<file path="src/rtl/pipe_agent_pkg.sv">
// Shared types for the PIPE PHY control agent: power states, FSM states, RxStatus codes.
// Also holds the elaboration-time helpers used to size the shared latency counter.
package pipe_agent_pkg;

  typedef enum logic [3:0] {
    P0  = 4'd0,
    P0S = 4'd1,
    P1  = 4'd2,
    P2  = 4'd3
  } pwr_state_t;

  typedef enum logic [2:0] {
    RST_HOLD,
    IDLE,
    PD_WAIT,
    RATE_WAIT,
    DET_WAIT,
    ACK
  } phy_state_t;

  localparam logic [2:0] RX_STATUS_DETECTED = 3'b011;
  localparam logic [2:0] RX_STATUS_NONE     = 3'b000;

  function automatic int max4(input int a, input int b, input int c, input int d);
    int m;
    m = a;
    if (b > m) m = b;
    if (c > m) m = c;
    if (d > m) m = d;
    return m;
  endfunction

  // Bits needed to hold max_val-1 (the largest value ever loaded), never less than 1.
  function automatic int cnt_width(input int max_val);
    int w;
    w = 1;
    while ((1 << w) < max_val) w++;
    return w;
  endfunction

endpackage

</file>
<file path="src/rtl/pipe_phy_lat_cnt.sv">
// Loadable down-counter with a zero flag; one instance is shared by every wait state.
// Load has priority over decrement; decrement saturates at zero.
module pipe_phy_lat_cnt #(
  parameter int WIDTH = 5
) (
  input  logic             clk,
  input  logic             load,
  input  logic [WIDTH-1:0] load_val,
  input  logic             dec,
  output logic             zero
);

  logic [WIDTH-1:0] count;

  always_ff @(posedge clk) begin
    if (load) begin
      count <= load_val;
    end else if (dec && (count != '0)) begin
      count <= count - WIDTH'(1);
    end
  end

  assign zero = (count == '0);

endmodule

</file>
<file path="src/rtl/pipe_phy_ctrl.sv">
// PIPE PHY-side control FSM: reset hold, power-state / rate changes and receiver detect,
// each acknowledged with a one-cycle phy_status pulse after a parameterised latency.
module pipe_phy_ctrl
  import pipe_agent_pkg::*;
#(
  parameter int RESET_CYCLES   = 16,
  parameter int PD_LATENCY     = 8,
  parameter int RATE_LATENCY   = 32,
  parameter int DETECT_LATENCY = 12
) (
  input  logic       clk,
  input  logic       reset,
  input  logic [3:0] power_down,
  input  logic [3:0] rate,
  input  logic       tx_detect_rx,
  input  logic       rx_present,
  output logic       phy_status,
  output logic [2:0] rx_status,
  output logic       rx_elec_idle,
  output logic [3:0] cur_power_down,
  output logic [3:0] cur_rate,
  output logic       busy
);

  localparam int MAX_LAT = max4(RESET_CYCLES, PD_LATENCY, RATE_LATENCY, DETECT_LATENCY);
  localparam int CW      = cnt_width(MAX_LAT);

  localparam logic [CW-1:0] RST_LD  = CW'(RESET_CYCLES - 1);
  localparam logic [CW-1:0] PD_LD   = CW'(PD_LATENCY - 1);
  localparam logic [CW-1:0] RATE_LD = CW'(RATE_LATENCY - 1);
  localparam logic [CW-1:0] DET_LD  = CW'(DETECT_LATENCY - 1);

  phy_state_t state, state_nxt;
  pwr_state_t cur_pd, pd_req;
  logic [3:0] rate_cur, rate_req;
  logic       det_prev;
  logic       det_hit;

  logic          cnt_load;
  logic [CW-1:0] cnt_val;
  logic          cnt_dec;
  logic          cnt_zero;
  logic          pd_latch;
  logic          rate_latch;

  logic pd_change;
  logic rate_change;
  logic det_rise;

  // Reserved power_down encodings (4..15) never start a transaction.
  assign pd_change   = (power_down <= 4'd3) && (power_down != cur_pd);
  assign rate_change = (rate != rate_cur);
  assign det_rise    = tx_detect_rx && !det_prev;

  pipe_phy_lat_cnt #(
    .WIDTH (CW)
  ) u_lat_cnt (
    .clk      (clk),
    .load     (cnt_load),
    .load_val (cnt_val),
    .dec      (cnt_dec),
    .zero     (cnt_zero)
  );

  always_comb begin
    state_nxt  = state;
    cnt_load   = 1'b0;
    cnt_val    = '0;
    cnt_dec    = 1'b0;
    pd_latch   = 1'b0;
    rate_latch = 1'b0;

    case (state)
      RST_HOLD: begin
        if (cnt_zero) state_nxt = IDLE;
        else          cnt_dec   = 1'b1;
      end
      IDLE: begin
        if (pd_change) begin
          state_nxt = PD_WAIT;
          cnt_load  = 1'b1;
          cnt_val   = PD_LD;
          pd_latch  = 1'b1;
        end else if (rate_change) begin
          state_nxt  = RATE_WAIT;
          cnt_load   = 1'b1;
          cnt_val    = RATE_LD;
          rate_latch = 1'b1;
        end else if (det_rise && (cur_pd == P1)) begin
          state_nxt = DET_WAIT;
          cnt_load  = 1'b1;
          cnt_val   = DET_LD;
        end
      end
      PD_WAIT, RATE_WAIT, DET_WAIT: begin
        if (cnt_zero) state_nxt = ACK;
        else          cnt_dec   = 1'b1;
      end
      ACK: begin
        state_nxt = IDLE;
      end
      default: begin
        state_nxt = RST_HOLD;
      end
    endcase

    // Every reset cycle reloads the hold count, so the full hold restarts on release.
    if (reset) begin
      cnt_load = 1'b1;
      cnt_val  = RST_LD;
      cnt_dec  = 1'b0;
    end
  end

  always_ff @(posedge clk) begin
    if (reset) begin
      state    <= RST_HOLD;
      cur_pd   <= P1;
      pd_req   <= P1;
      rate_cur <= '0;
      rate_req <= '0;
      det_prev <= 1'b0;
      det_hit  <= 1'b0;
    end else begin
      state    <= state_nxt;
      det_prev <= tx_detect_rx;

      if (pd_latch)   pd_req   <= pwr_state_t'(power_down);
      if (rate_latch) rate_req <= rate;

      if ((state == PD_WAIT) && cnt_zero)   cur_pd   <= pd_req;
      if ((state == RATE_WAIT) && cnt_zero) rate_cur <= rate_req;

      // Detect result only lives for the ACK it belongs to.
      if ((state == DET_WAIT) && cnt_zero) det_hit <= rx_present;
      else if (state == ACK)               det_hit <= 1'b0;
    end
  end

  assign phy_status     = (state == RST_HOLD) || (state == ACK);
  assign rx_status      = ((state == ACK) && det_hit) ? RX_STATUS_DETECTED : RX_STATUS_NONE;
  assign rx_elec_idle   = !((cur_pd == P0) && rx_present);
  assign cur_power_down = cur_pd;
  assign cur_rate       = rate_cur;
  assign busy           = (state != IDLE);

endmodule
</file>
<file path="config.mk">
export PLATFORM = asap7
export DESIGN_NAME = pipe_phy_ctrl
export DESIGN_NICKNAME = d
export VERILOG_FILES = /design/src/rtl/pipe_agent_pkg.sv /design/src/rtl/pipe_phy_lat_cnt.sv /design/src/rtl/pipe_phy_ctrl.sv
export SDC_FILE = /design/constraint.sdc
export NUM_CORES = 1
export LEC_CHECK = 0
export BUFFER_PORTS_ARGS = -buffer_cell BUFx2_ASAP7_75t_R
export CAP_MARGIN = 20
export CORE_ASPECT_RATIO = 1.1
export CORE_MARGIN = 3
export CORE_UTILIZATION = 45
export CORNER = BC
export DETAILED_ROUTE_END_ITERATION = 10
export PLACE_DENSITY = 0.67
export SLEW_MARGIN = 10
export SYNTH_ARGS = -nofsm -noshare
export SYNTH_HDL_FRONTEND = slang
export SYNTH_SLANG_ARGS = --single-unit
</file>
<file path="constraint.sdc">
# times in ps, capacitances in fF
create_clock -name clk -period 510 [get_ports clk]
set_input_delay 25.5 -clock clk [delete_from_list [all_inputs] [get_ports clk]]
set_output_delay 25.5 -clock clk [all_outputs]
set_load 1 [all_outputs]
</file>
; ---- Word level (Yosys, flattened, before mapping)
; Cells that the tools add are included.
; Widths: inputs -> output; s select.
[classes]
addsub = 1
magnitude_cmp = 1
eq_ne = 12
muxes = 29
reduce_logical = 21
[ops]
columns = op, n
row1 = $mux 5, 6
row2 = $mux 1, 15
row3 = $mux 3, 5
row4 = $pmux 3 s4, 1
row5 = $logic_and 1x1->1, 9
row6 = $ne 4x4->1, 2
row7 = $eq 3x2->1 const B, 2
row8 = $eq 3x3->1 const B, 2
row9 = $logic_not 5->1, 1
row10 = $reduce_bool 5->1, 1
row11 = $sub 5x1->5 const B, 1
row12 = $eq 4x2->1 const B, 1
row13 = $le 4x2->1 const B, 1
row14 = $logic_not 4->1, 1
row15 = $mux 4, 1
row16 = $ne 2x2->1 const B, 2
row17 = $ne 4x4->1 const B, 1
row18 = $reduce_bool 2->1, 2
row19 = $reduce_or 4->1, 1
row20 = $eq 3x1->1 const B, 1
row21 = $logic_not 3->1, 1
row22 = $ne 3x1->1 const B, 1
row23 = $reduce_and 3->1, 1
row24 = $reduce_or 3->1, 1
row25 = other kinds (3), 4
[word_totals]
regBits = 26
in_bits = 12
elab_cells = 72

; ---- Depth between registers and ports, before layout
; Gate-level depths: netlist of the first run.
[logic_depth]
word_depth = 9
ltp_mapped = 8
mapped_depth_nobuf = 6

; ---- Cells and area by module
; From an unflattened synthesis of the first run, not the netlist that was laid out.
[hier_totals]
cells_unflattened = 177
hier_area_um2 = 22.934
[modules_own_cells]
columns = module, instances, cells_each, area_each_um2, seq_area_each_um2
row1 = pipe_phy_ctrl, 1, 147, 18.415, 6.124
row2 = pipe_phy_lat_cnt, 1, 30, 4.520, 1.458

; ---- Worst setup path after synthesis of the first run
; No wires, ideal clock.
[synth_timing]
path_type = register to register
startpoint = reg cur_pd[1], in the netlist cur_power_down[1]
endpoint = reg state[0]
setup_time_ps = 13.7
t_arrival_ps = 178.1
slack_ps = 318.2
stages_incl_launch_ff = 7
n_path_buf = 1
period_less_slack_ps = 191.8
path_cell_list = DFFHQNx1 > XNOR2x1 > OR4x1 > BUFx3 > AO211x2 > OA211x2 > AOI211x1
[synth_between]
elab_chain_len = 4
elab_cells_between_ends = 8
cone_classes = eq/ne (3) / mux (2) / reduce/logical (3)
[synth_lines]
columns = element, line
row1 = from (decl), pipe_phy_ctrl.sv:34  ; pwr_state_t cur_pd, pd_req;
row2 = from (signal assigned), pipe_phy_ctrl.sv:131  ; if ((state == PD_WAIT) && cnt_zero) cur_pd <= pd_req;
row3 = $ne 4x4->1 or $eq 4x2->1 (tied branches), "pipe_phy_ctrl.sv:51, pipe_phy_ctrl.sv:89"
row4 = "$logic_and 1x1->1, on equally long branches", "pipe_phy_ctrl.sv:51, pipe_phy_ctrl.sv:89"
row5 = $ne 4x4->1 (no source line) or $mux 3 (tied branches), --
row6 = $reduce_and 3->1 (no source line) or $pmux 3 s4 (tied branches), --
row7 = to (signal assigned), pipe_phy_ctrl.sv:125  ; state <= state_nxt;
row8 = to (decl), pipe_phy_ctrl.sv:33  ; phy_state_t state, state_nxt;
; Parallel ways exist; a longest one is shown, timed or not.
; A chain may end at the register's enable or synchronous reset.

; ---- Worst setup path in the final report of the first run
[layout_timing]
startpoint = reg state[0]
endpoint = reg state[0]
[layout_between]
elab_chain_len = 4
elab_cells_between_ends = 12
cone_classes = eq/ne (8) / mux (1) / reduce/logical (3)
[layout_lines]
columns = element, line
row1 = $eq 3x2->1 or $eq 3x3->1 (tied branches), pipe_phy_ctrl.sv:73  ; case (state)
row2 = $reduce_or 3->1, pipe_phy_ctrl.sv:73
row3 = $ne 2x2->1 (no source line), --
row4 = $reduce_and 3->1 (no source line), --
; Parallel ways exist; a longest one is shown, timed or not.

==> metrics.cfg, run 1 <==
[route]
via_per_inst = 6.30
routed_wl_um = 458
avgRoutedWirePerCell_um = 1.91
drc = 0
drt_iter0_markers = 57
vias = 1512
ant_nets = 0
firstDrtPassIters = 3

[global_routing]
grt_max_degree = 17
grt_pass1_vias = 1431
grt_pass1_wl_um = 714
grt_overflow_total = 0
grtUsageTotal_pct = 3.25

[worst_hold_path]
hp-start = reset
hold_path.class = in2reg
whs_path_depth = 2

[worst_setup_path]
cp_max_fo = 10
cp_data_arrival_time_ps = 252
crit_required_ps = 539
endpoint_kind = flip-flop
crit_start = state[0]$_SDFFE_PP0P_
r2r_slack_ps = 287
setup.worst_path.class = reg2reg
reg2reg_depth = 6
critPathLaunchType = flip-flop
reg2reg_from = state[0]$_SDFFE_PP0P_

[timing]
rsz0062_at_grt = false
timing.fmax_ghz = 4.49
fin_crit_ps = 223
final_max_slew_viol_count = 0
fin_tns_setup_ps = 0
hold_violations = 0
whs_ps = 2.19
max_slew_margin_pct = 75.6
finalCritPeriodShare_pct = 43.7
setup_violations = 0
max_slew.worst_pin.slew_ps = 78.2
finClkSkew_ps = 3.68

[logic_synthesis]
syn_inst = 169
synthSimpleGateAreaFrac_pct = 23.6
syn_avg_cell_area_um2 = 0.133
synth_compound_area_share_pct = 23.9
synth_xor_area_share_pct = 10.9
synth_comb_area_leader = compound AO/OA/AOI/OAI gates
synth.area.top_cells = DFFHQNx1, NAND2x1, OA211x2
synth_top_area_cell = DFFHQNx1
synth-main-ff-cell = DFFHQNx1
netlist_area_um2 = 22.5
synth_adder_area_share_pct = 0
yosys.area.top_type_share_pct = 33.7
ys_types = 34
postSynthNetCount = 181
synthTopCellsByCount = DFFHQNx1, NAND2x1, INVx1, OA211x2, AND3x1
ys_warn_count = 1
synth-seq-cells = 26
yosysMostFrequentCell = DFFHQNx1
async_reset_ff_share_pct = 0
synth_seq_area_share_pct = 33.7

[placement]
gp_congestion = 0.507
dp.final_hpwl_um = 374
portBuffers = 24

[die]
core-area_um2 = 47.0
rows = 26
die_area_um2 = 171
die_x_um = 12.7
ios = 26
die_h_um = 13.4
initial_core_util_pct = 47.9

[clocking]
clkTransAtPathRegs_ps = 34
cts_tree = done
htreeDepth = 1
cts_buffers = 3
cts_sinks = 26
root_buffer = BUFx2
post-cts-setup-buffers = 0
ctsResizeCount = 0
cts_hold_buffers = 1
clock_path_buffers = 2
clk_latency_ps = 38

[status]
outcome = finished, final reports clean

[pwr]
pwr-share-clk_pct = 11.9
p_int_w = 0.000180
p_leak_nw = 16.2
switching_power_w = 0.000105
power-per-cell-area_nw_per_um2 = 11300
ir_drop_v = 0.00200
pwr-share-seq_pct = 42.9
p_comb_share_pct = 45.1
total_power_w = 0.000285
p_sw_share_pct = 36.8

[cells_and_area]
layout-drive-gt1-share_pct = 42.6
nets = 201
diodes = 0
syn_to_final_growth_pct = 12.1

[flow_run]
cap_viol_max_count = 0

layout make-up:
| cell class | count | area (µm²) |
|---|---|---|
| fillers | 261 | 21.8 |
| multi-input cells | 116 | 13.2 |
| flip-flops and latches | 26 | 7.58 |
| repair buffers | 25 | 1.82 |
| well taps | 52 | 1.52 |
| inverters | 16 | 0.846 |
| clock buffers | 3 | 0.219 |
| clock inverters | 1 | 0.0729 |
| tie cells | 1 | 0.0437 |
metrics by stage:
stage               cells  setup WS [ps]  utilization [%]  instance area, µm²
detailed placement    235            295             52.9                24.9
global route          240            284             53.7                25.3
global placement      235            297             52.9                24.9
CTS                   240            289             53.7                25.3
finish                240            287             53.7                25.3
floorplan             169            318                -                22.5
power by group through the flow:
stage | clock network [W] | logic, W | registers, W
final | 0.0000339 | 0.000129 | 0.000122
after floorplan | 0 | 0.000125 | 0.000118
after detailed placement | 0 | 0.000128 | 0.000126
after global routing | 0.0000370 | 0.000135 | 0.000124
after CTS | 0.0000345 | 0.000129 | 0.000122
after global placement | 0 | 0.000127 | 0.000125
worst paths after layout:
check                      endpoint
min reg2reg  pd_req[3]$_SDFFE_PP0P_
min           state[0]$_SDFFE_PP0P_
max           state[0]$_SDFFE_PP0P_
max reg2reg   state[0]$_SDFFE_PP0P_
worst max-delay path, cell delays in order (launching register included):
cell      delay (ps)
DFFHQNx1          66
INVx4             13
AND3x1            49
INVx8             10
AO211x2           29
OA211x2           34
AOI211x1          10
cell families after synthesis:
| group | count (synthesis) |
|---|---|
| other | 1 |
| buffers and inverters | 26 |
| flip-flops | 26 |
| AND/OR/NAND/NOR | 58 |
| XOR/XNOR | 15 |
| AO/OA/AOI/OAI | 43 |
routing by layer:
metal	track usage (%)	vias up	routed length, µm
M1	-	612	-
M5	0.961	0	15
M6	0	0	0
M2	6.62	803	171
M3	6.16	80	214
M4	2.16	17	56
M7	0	-	0
state kept, by name (all words and copies together) (netlist names):
| name | cells |
|---|---|
| pd_req | 4 |
| state | 3 |
| rate_req | 4 |
| det_hit | 1 |
| u_lat_cnt.count | 5 |
| cur_rate | 4 |
| cur_power_down | 4 |
| det_prev | 1 |
placed cells by master (no fill, tap or decap), types with 2 or more instances in the layout:
master     n
AOI221x1   3
INVx1     14
OR4x2      3
BUFx2     28
AND2x2    10
NAND2x1   20
AOI21x1    5
DFFHQNx1  26
OA21x2     3
XNOR2x1    4
XNOR2x2    6
XOR2x2     5
AO21x1     9
NOR2x1     7
AND3x1    11
AO221x2    3
AND4x1     2
OA211x2   14
No activity file was read; power rests on OpenSTA's default activity.
==> run 2: changes to the inputs <==
--- a/config.mk
+++ b/config.mk
@@ -12,7 +12,7 @@
 export CORE_UTILIZATION = 45
 export CORNER = BC
 export DETAILED_ROUTE_END_ITERATION = 10
-export PLACE_DENSITY = 0.67
+export PLACE_DENSITY = 0.69
 export SLEW_MARGIN = 10
 export SYNTH_ARGS = -nofsm -noshare
 export SYNTH_HDL_FRONTEND = slang
==> constraint.sdc (replaced) <==
# times in ps, capacitances in fF
create_clock -name clk -period 200 [get_ports clk]
set_input_delay 10 -clock clk [delete_from_list [all_inputs] [get_ports clk]]
set_output_delay 10 -clock clk [all_outputs]
set_load 1 [all_outputs]
==> run 2 against run 1 <==
Against the previous run:
- largest cell class unchanged
- via count grew 8.0%
- die area is the same
- clock skew shrank 0.86 ps
- cell area grew 6.8%
- sequential power grew 140%
- first-iteration DRC count shrank 21%
==> metrics.cfg, run 2 (synthesis results as in run 1) <==
[worst_setup_path]
crit_required_ps = 226  ; was 539 ps
setup.worst_path.class = reg2reg  ; unchanged
cp_data_arrival_time_ps = 222  ; was 252 ps
endpoint_kind = flip-flop  ; unchanged
cp_max_fo = 5  ; was 10
critPathLaunchType = flip-flop  ; unchanged

[cells_and_area]
final_common_cell = BUFx2  ; unchanged
nFillCells = 239  ; was 261
largest_reg_flops = 5  ; unchanged
layout-drive-gt1-share_pct = 48.6  ; was 42.6%
layout_common_cells = BUFx2, DFFHQNx1, NAND2x1  ; unchanged
syn_to_final_growth_pct = 19.7  ; was 12.1%
largest_register = u_lat_cnt.count  ; unchanged
diodes = 0  ; unchanged
nets = 222  ; was 201

[global_routing]
grt_pass1_wl_um = 760  ; was 714 µm
gr-usage-m3_pct = 6.76  ; was 6.16%
grt_pass1_vias = 1579  ; was 1431
grtUsagem4_pct = 2.09  ; was 2.16%
grtUsageTotal_pct = 3.36  ; was 3.25%
grt_overflow_total = 0  ; unchanged
busiest_layer = M3  ; was M2
use_m2_pct = 6.68  ; was 6.62%
grt_max_degree = 17  ; unchanged

[die]
die_x_um = 12.7  ; unchanged
core-area_um2 = 47.0  ; unchanged
ios = 26  ; unchanged
rows = 26  ; unchanged
die_area_um2 = 171  ; unchanged
initial_core_util_pct = 47.9  ; unchanged
die_h_um = 13.4  ; unchanged

[clocking]
clkTransAtPathRegs_ps = 30  ; was 34 ps
clk_latency_ps = 36  ; was 38 ps
root_buffer = BUFx2  ; unchanged
clock_path_buffers = 2  ; unchanged
htreeDepth = 1  ; unchanged
cts_sinks = 26  ; unchanged
cts_tree = done  ; unchanged
cts_buffers = 3  ; unchanged

[timing]
max_slew_margin_pct = 77.7  ; was 75.6%
finClkSkew_ps = 2.82  ; was 3.68 ps
finalCritPeriodShare_pct = 97.6  ; was 43.7%
hold_violations = 0  ; unchanged
rsz0062_at_grt = false  ; unchanged
fin_crit_ps = 195  ; was 223 ps
final_max_slew_viol_count = 0  ; unchanged
whs_ps = 2.53  ; was 2.19 ps
timing.fmax_ghz = 5.12  ; was 4.49 GHz
setup_violations = 0  ; unchanged
max_slew.worst_pin.slew_ps = 71.5  ; was 78.2 ps
fin_tns_setup_ps = 0  ; unchanged

[route]
routed_wl_um = 471  ; was 458 µm
ant_nets = 0  ; unchanged
drt_iter0_markers = 45  ; was 57
via_per_inst = 6.28  ; was 6.30
firstDrtPassIters = 4  ; was 3
avgRoutedWirePerCell_um = 1.81  ; was 1.91 µm
drc = 0  ; unchanged
vias = 1633  ; was 1512

[pwr]
p_leak_nw = 18.1  ; was 16.2 nW
total_power_w = 0.000750  ; was 0.000285 W
power-per-cell-area_nw_per_um2 = 27800  ; was 11300 nW/µm²
ir_drop_v = 0.00525  ; was 0.00200 V

[flow_run]
cap_viol_max_count = 0  ; unchanged

[placement]
gp_congestion = 0.502  ; was 0.507
portBuffers = 24  ; unchanged
dp.final_hpwl_um = 377  ; was 374 µm

[worst_hold_path]
hold_path.class = in2reg  ; unchanged

[status]
outcome = finished, final reports clean  ; unchanged

==> run 2: changes by cell type in the layout (fill, tap and decap cells not counted) <==
cell and delta:
BUFx3 +11, INVx3 -1, AO21x2 +1, AO21x1 -1
BUFx6f +1, BUFx2 +9
==> run 2: worst max-delay path: stages (launching register included) <==
cell	delay (ps)
DFFHQNx1	50
XNOR2x1	19
OR4x1	39
BUFx3	22
AO21x1	19
OA211x2	24
AOI211x1	11
==> run 2: timing repair <==
item,in CTS,in global routing
endpoints found under the setup margin,0,2
gates resized for setup,0,1
hold buffers,10,0
setup buffers,0,4
endpoints found under the hold margin,10,0
==> run 2: path summary, 6_finish.rpt <==
check	startpoint	end	slack, ps	cells after the start
worst max register to register	cur_power_down[2]$_SDFFE_PP0P_	state[0]$_SDFFE_PP0P_	5	6
worst min-delay path	power_down[1]	pd_req[1]$_SDFFE_PP1P_	3	3
worst max-delay path	cur_power_down[2]$_SDFFE_PP0P_	state[0]$_SDFFE_PP0P_	5	6
worst min register to register	pd_req[2]$_SDFFE_PP0P_	pd_req[2]$_SDFFE_PP0P_	41	1
==> run 2: cell type report <==
class                      instances  area [µm²]  area share (%)
multi-input combinational        116        13.2            48.8
sequential                        26        7.58            28.1
timing repair buffer              46        3.59            13.3
tap                               52        1.52            5.62
inverter                          16       0.846            3.14
clock buffer                       3       0.219           0.811
tie                                1      0.0437           0.162
==> run 2: metrics by stage <==
step | utilization, % | cell area, µm² | worst slack (ps) | instances
floorplan | - | 22.5 | 8.15 | 169
global placement | 54.4 | 25.6 | 9.96 | 243
detailed placement | 54.4 | 25.6 | 7.17 | 243
CTS | 56.5 | 26.5 | 4.75 | 256
global route | 57.4 | 27.0 | 0.547 | 260
finish | 57.4 | 27.0 | 4.85 | 260
==> run 2: power breakdown <==
| group | switching, W | internal (W) | total (W) |
|---|---|---|---|
| Clock | 0.0000557 | 0.0000207 | 0.0000764 |
| Combinational | 0.000177 | 0.000200 | 0.000377 |
| Sequential | 0.0000365 | 0.000260 | 0.000297 |
==> run 2: metal layers <==
layer | wire, µm | share of wire [%]
M2 | 168 | 36
M3 | 225 | 48
M4 | 65 | 14
M5 | 11 | 2.3
M6 | 0 | 0
M7 | 0 | 0
==> run 3: changes to the inputs <==
--- a/config.mk
+++ b/config.mk
@@ -5,6 +5,7 @@
 export SDC_FILE = /design/constraint.sdc
 export NUM_CORES = 1
 export LEC_CHECK = 0
+export ABC_AREA = 1
 export BUFFER_PORTS_ARGS = -buffer_cell BUFx2_ASAP7_75t_R
 export CAP_MARGIN = 20
 export CORE_ASPECT_RATIO = 1.1
==> run 3 against run 2 <==
Against the previous run:
- area after synthesis increased by 11%
- fmax is 5.1% higher
- cell count increased by 13%
- flip-flop and latch count unchanged
- clock skew rose by 0.49 ps
- count of clock-buffer cells in the layout is 1 higher
- non-clock buffer count down 4
- via count is 2.9% lower
- cell area increased by 9.1%
- sequential share of layout area decreased by 2.3 points
- first-iteration DRC count fell by 38%
- critical path type unchanged
- largest power group unchanged
==> metrics.cfg, run 3 <==
[placement]
gp_congestion = 0.516  ; was 0.502
portBuffers = 24  ; unchanged
pre_cts_ws_ps = 13.3  ; was 7.17 ps
dp.final_hpwl_um = 359  ; was 377 µm

[global_routing]
grt_pass1_wl_um = 705  ; was 760 µm
grt_pass1_vias = 1551  ; was 1579
grtUsageTotal_pct = 2.92  ; was 3.36%
grt_overflow_total = 0  ; unchanged
grt_max_degree = 16  ; was 17

[die]
core-area_um2 = 53.5  ; was 47.0 µm²
ios = 26  ; unchanged
rows = 28  ; was 26
die_x_um = 13.1  ; was 12.7 µm
initial_core_util_pct = 46.8  ; was 47.9%
die_area_um2 = 181  ; was 171 µm²
die_h_um = 13.8  ; was 13.4 µm

[cells_and_area]
largest_register = u_lat_cnt.count  ; unchanged
layout-drive-gt1-share_pct = 41.8  ; was 48.6%
layout_common_cells = BUFx2, INVx1, NOR2x1, DFFHQNx1, AOI21x1  ; was BUFx2, DFFHQNx1, NAND2x1
largest_reg_flops = 5  ; unchanged
final_common_cell = BUFx2  ; unchanged
nFillCells = 293  ; was 239
nets = 250  ; was 222
final_util_pct = 55.0  ; was 57.4%
syn_to_final_growth_pct = 17.4  ; was 19.7%
diodes = 0  ; unchanged

[clocking]
root_buffer = BUFx2  ; unchanged
clk_latency_ps = 38  ; was 36 ps
post-cts-setup-buffers = 0  ; unchanged
htreeDepth = 1  ; unchanged
cts_buffers = 3  ; unchanged
cts_tree = done  ; unchanged
cts_sinks = 26  ; unchanged
clkTransAtPathRegs_ps = 31  ; was 30 ps
clock_path_buffers = 2  ; unchanged

[timing]
fin_ws_ps = 14.3  ; was 4.85 ps
fin_tns_setup_ps = 0  ; unchanged
hold_violations = 0  ; unchanged
max_slew_margin_pct = 81.7  ; was 77.7%
whs_ps = 7.54  ; was 2.53 ps
final_max_slew_viol_count = 0  ; unchanged
finClkSkew_ps = 3.31  ; was 2.82 ps
fin_crit_ps = 186  ; was 195 ps
max_slew.worst_pin.slew_ps = 58.4  ; was 71.5 ps
timing.fmax_ghz = 5.38  ; was 5.12 GHz
finalCritPeriodShare_pct = 92.9  ; was 97.6%
rsz0062_at_grt = false  ; unchanged
setup_violations = 0  ; unchanged

[logic_synthesis]
synth-seq-cells = 26  ; unchanged
yosys.area.top_type_share_pct = 30.3  ; was 33.7%
netlist_area_um2 = 25.0  ; was 22.5 µm²
synthTopCellsByCount = DFFHQNx1, INVx1, NOR2x1  ; was DFFHQNx1, NAND2x1, INVx1, OA211x2, AND3x1
synth_seq_area_share_pct = 30.3  ; was 33.7%
async_reset_ff_share_pct = 0  ; unchanged
postSynthNetCount = 210  ; was 181
syn_avg_cell_area_um2 = 0.127  ; was 0.133 µm²
ys_warn_count = 1  ; unchanged
synth-main-ff-cell = DFFHQNx1  ; unchanged
syn_inst = 198  ; was 169
synth_top_area_cell = DFFHQNx1  ; unchanged
ys_types = 31  ; was 34
synth.area.top_cells = DFFHQNx1, NOR2x1, AOI21x1  ; was DFFHQNx1, NAND2x1, OA211x2

[route]
avgRoutedWirePerCell_um = 1.46  ; was 1.81 µm
drt_iter0_markers = 28  ; was 45
vias = 1586  ; was 1633
firstDrtPassIters = 4  ; unchanged
routed_wl_um = 429  ; was 471 µm
ant_nets = 0  ; unchanged
via_per_inst = 5.41  ; was 6.28
drc = 0  ; unchanged

[worst_setup_path]
critPathLaunchType = flip-flop  ; unchanged
reg2reg_depth = 7  ; was 6
cp_data_arrival_time_ps = 215  ; was 222 ps
endpoint_kind = flip-flop  ; unchanged
r2r_slack_ps = 14  ; was 5 ps
worstReg2RegEnd = u_lat_cnt.count[4]$_DFFE_PP_  ; was state[0]$_SDFFE_PP0P_
crit_start = cur_power_down[1]$_SDFFE_PP1P_  ; was cur_power_down[2]$_SDFFE_PP0P_
cp-endpoint = u_lat_cnt.count[4]$_DFFE_PP_  ; was state[0]$_SDFFE_PP0P_
setup.worst_path.class = reg2reg  ; unchanged
reg2reg_from = cur_power_down[1]$_SDFFE_PP1P_  ; was cur_power_down[2]$_SDFFE_PP0P_
crit_required_ps = 229  ; was 226 ps
cp_max_fo = 6  ; was 5

[pwr]
power-per-cell-area_nw_per_um2 = 28200  ; was 27800 nW/µm²
p_leak_nw = 18.6  ; was 18.1 nW
ir_drop_v = 0.00467  ; was 0.00525 V

[status]
outcome = finished, final reports clean  ; unchanged

[flow_run]
cap_viol_max_count = 0  ; unchanged

[worst_hold_path]
hold_path.class = in2reg  ; unchanged

==> run 3: critical path, stage by stage, from the launching register on <==
cell      delay [ps]
DFFHQNx1          60
XNOR2x1           21
NOR2x1            10
AOI21x1           29
AOI21x1           18
NAND3x2           17
NOR2x1            11
NOR2x1             8
==> run 3: final cells by class <==
cell class / instances / area [µm²] / share of cell area [%]
inverter: 34 / 1.74 / 5.90
multi-input combinational: 130 / 15.0 / 51.0
tap: 56 / 1.63 / 5.55
timing repair buffer: 42 / 3.09 / 10.5
sequential: 26 / 7.58 / 25.8
tie: 1 / 0.0437 / 0.149
clock buffer: 4 / 0.335 / 1.14
==> run 3: worst min-delay path by stage <==
stage,endpoint,from,slack [ps],cells after the start
floorplan,det_prev$_SDFF_PP0_,tx_detect_rx,12,1
global placement,det_prev$_SDFF_PP0_,tx_detect_rx,25,2
detailed placement,det_prev$_SDFF_PP0_,tx_detect_rx,26,2
CTS,pd_req[0]$_SDFFE_PP0P_,power_down[0],0.9,3
global route,det_prev$_SDFF_PP0_,tx_detect_rx,5,4
finish,det_prev$_SDFF_PP0_,tx_detect_rx,8,4
==> run 3: power breakdown <==
part / switching, W / leakage (nW) / total [W] / internal [W]
clock: 0.0000594 / 0.217 / 0.0000920 / 0.0000326
sequential: 0.0000371 / 4.08 / 0.000301 / 0.000264
combinational: 0.000254 / 14.3 / 0.000436 / 0.000182
total: 0.000351 / 18.6 / 0.000829 / 0.000478
==> run 3: what timing repair did <==
| action | CTS | global route |
|---|---|---|
| hold endpoints to repair | 10 | 1 |
| gates resized for setup | 0 | 0 |
| hold buffers | 15 | 1 |
==> run 3: routing by layer <==
layer | wire (µm) | GRT usage, %
M2 | 169 | 5.70
M3 | 204 | 5.74
M4 | 25 | 1.15
M5 | 30 | 1.62
M6 | 0 | 0
M7 | 0 | 0
==> run 3: logic make-up after synthesis <==
| family | synth area share, % |
|---|---|
| simple gates | 29.1 |
| compound gates | 21.5 |
| buf+inv | 9.72 |
| flops | 30.3 |
| xor+xnor | 9.20 |
| other cells | 0.175 |
==> run 3: per-stage QoR <==
stage | power (W) | std cells | cell area, µm²
floorplan | 0.000706 | 198 | 25.0
global placement | 0.000741 | 273 | 27.9
detailed placement | 0.000741 | 273 | 27.9
CTS | 0.000835 | 292 | 29.3
global route | 0.000860 | 293 | 29.4
finish | 0.000829 | 293 | 29.4
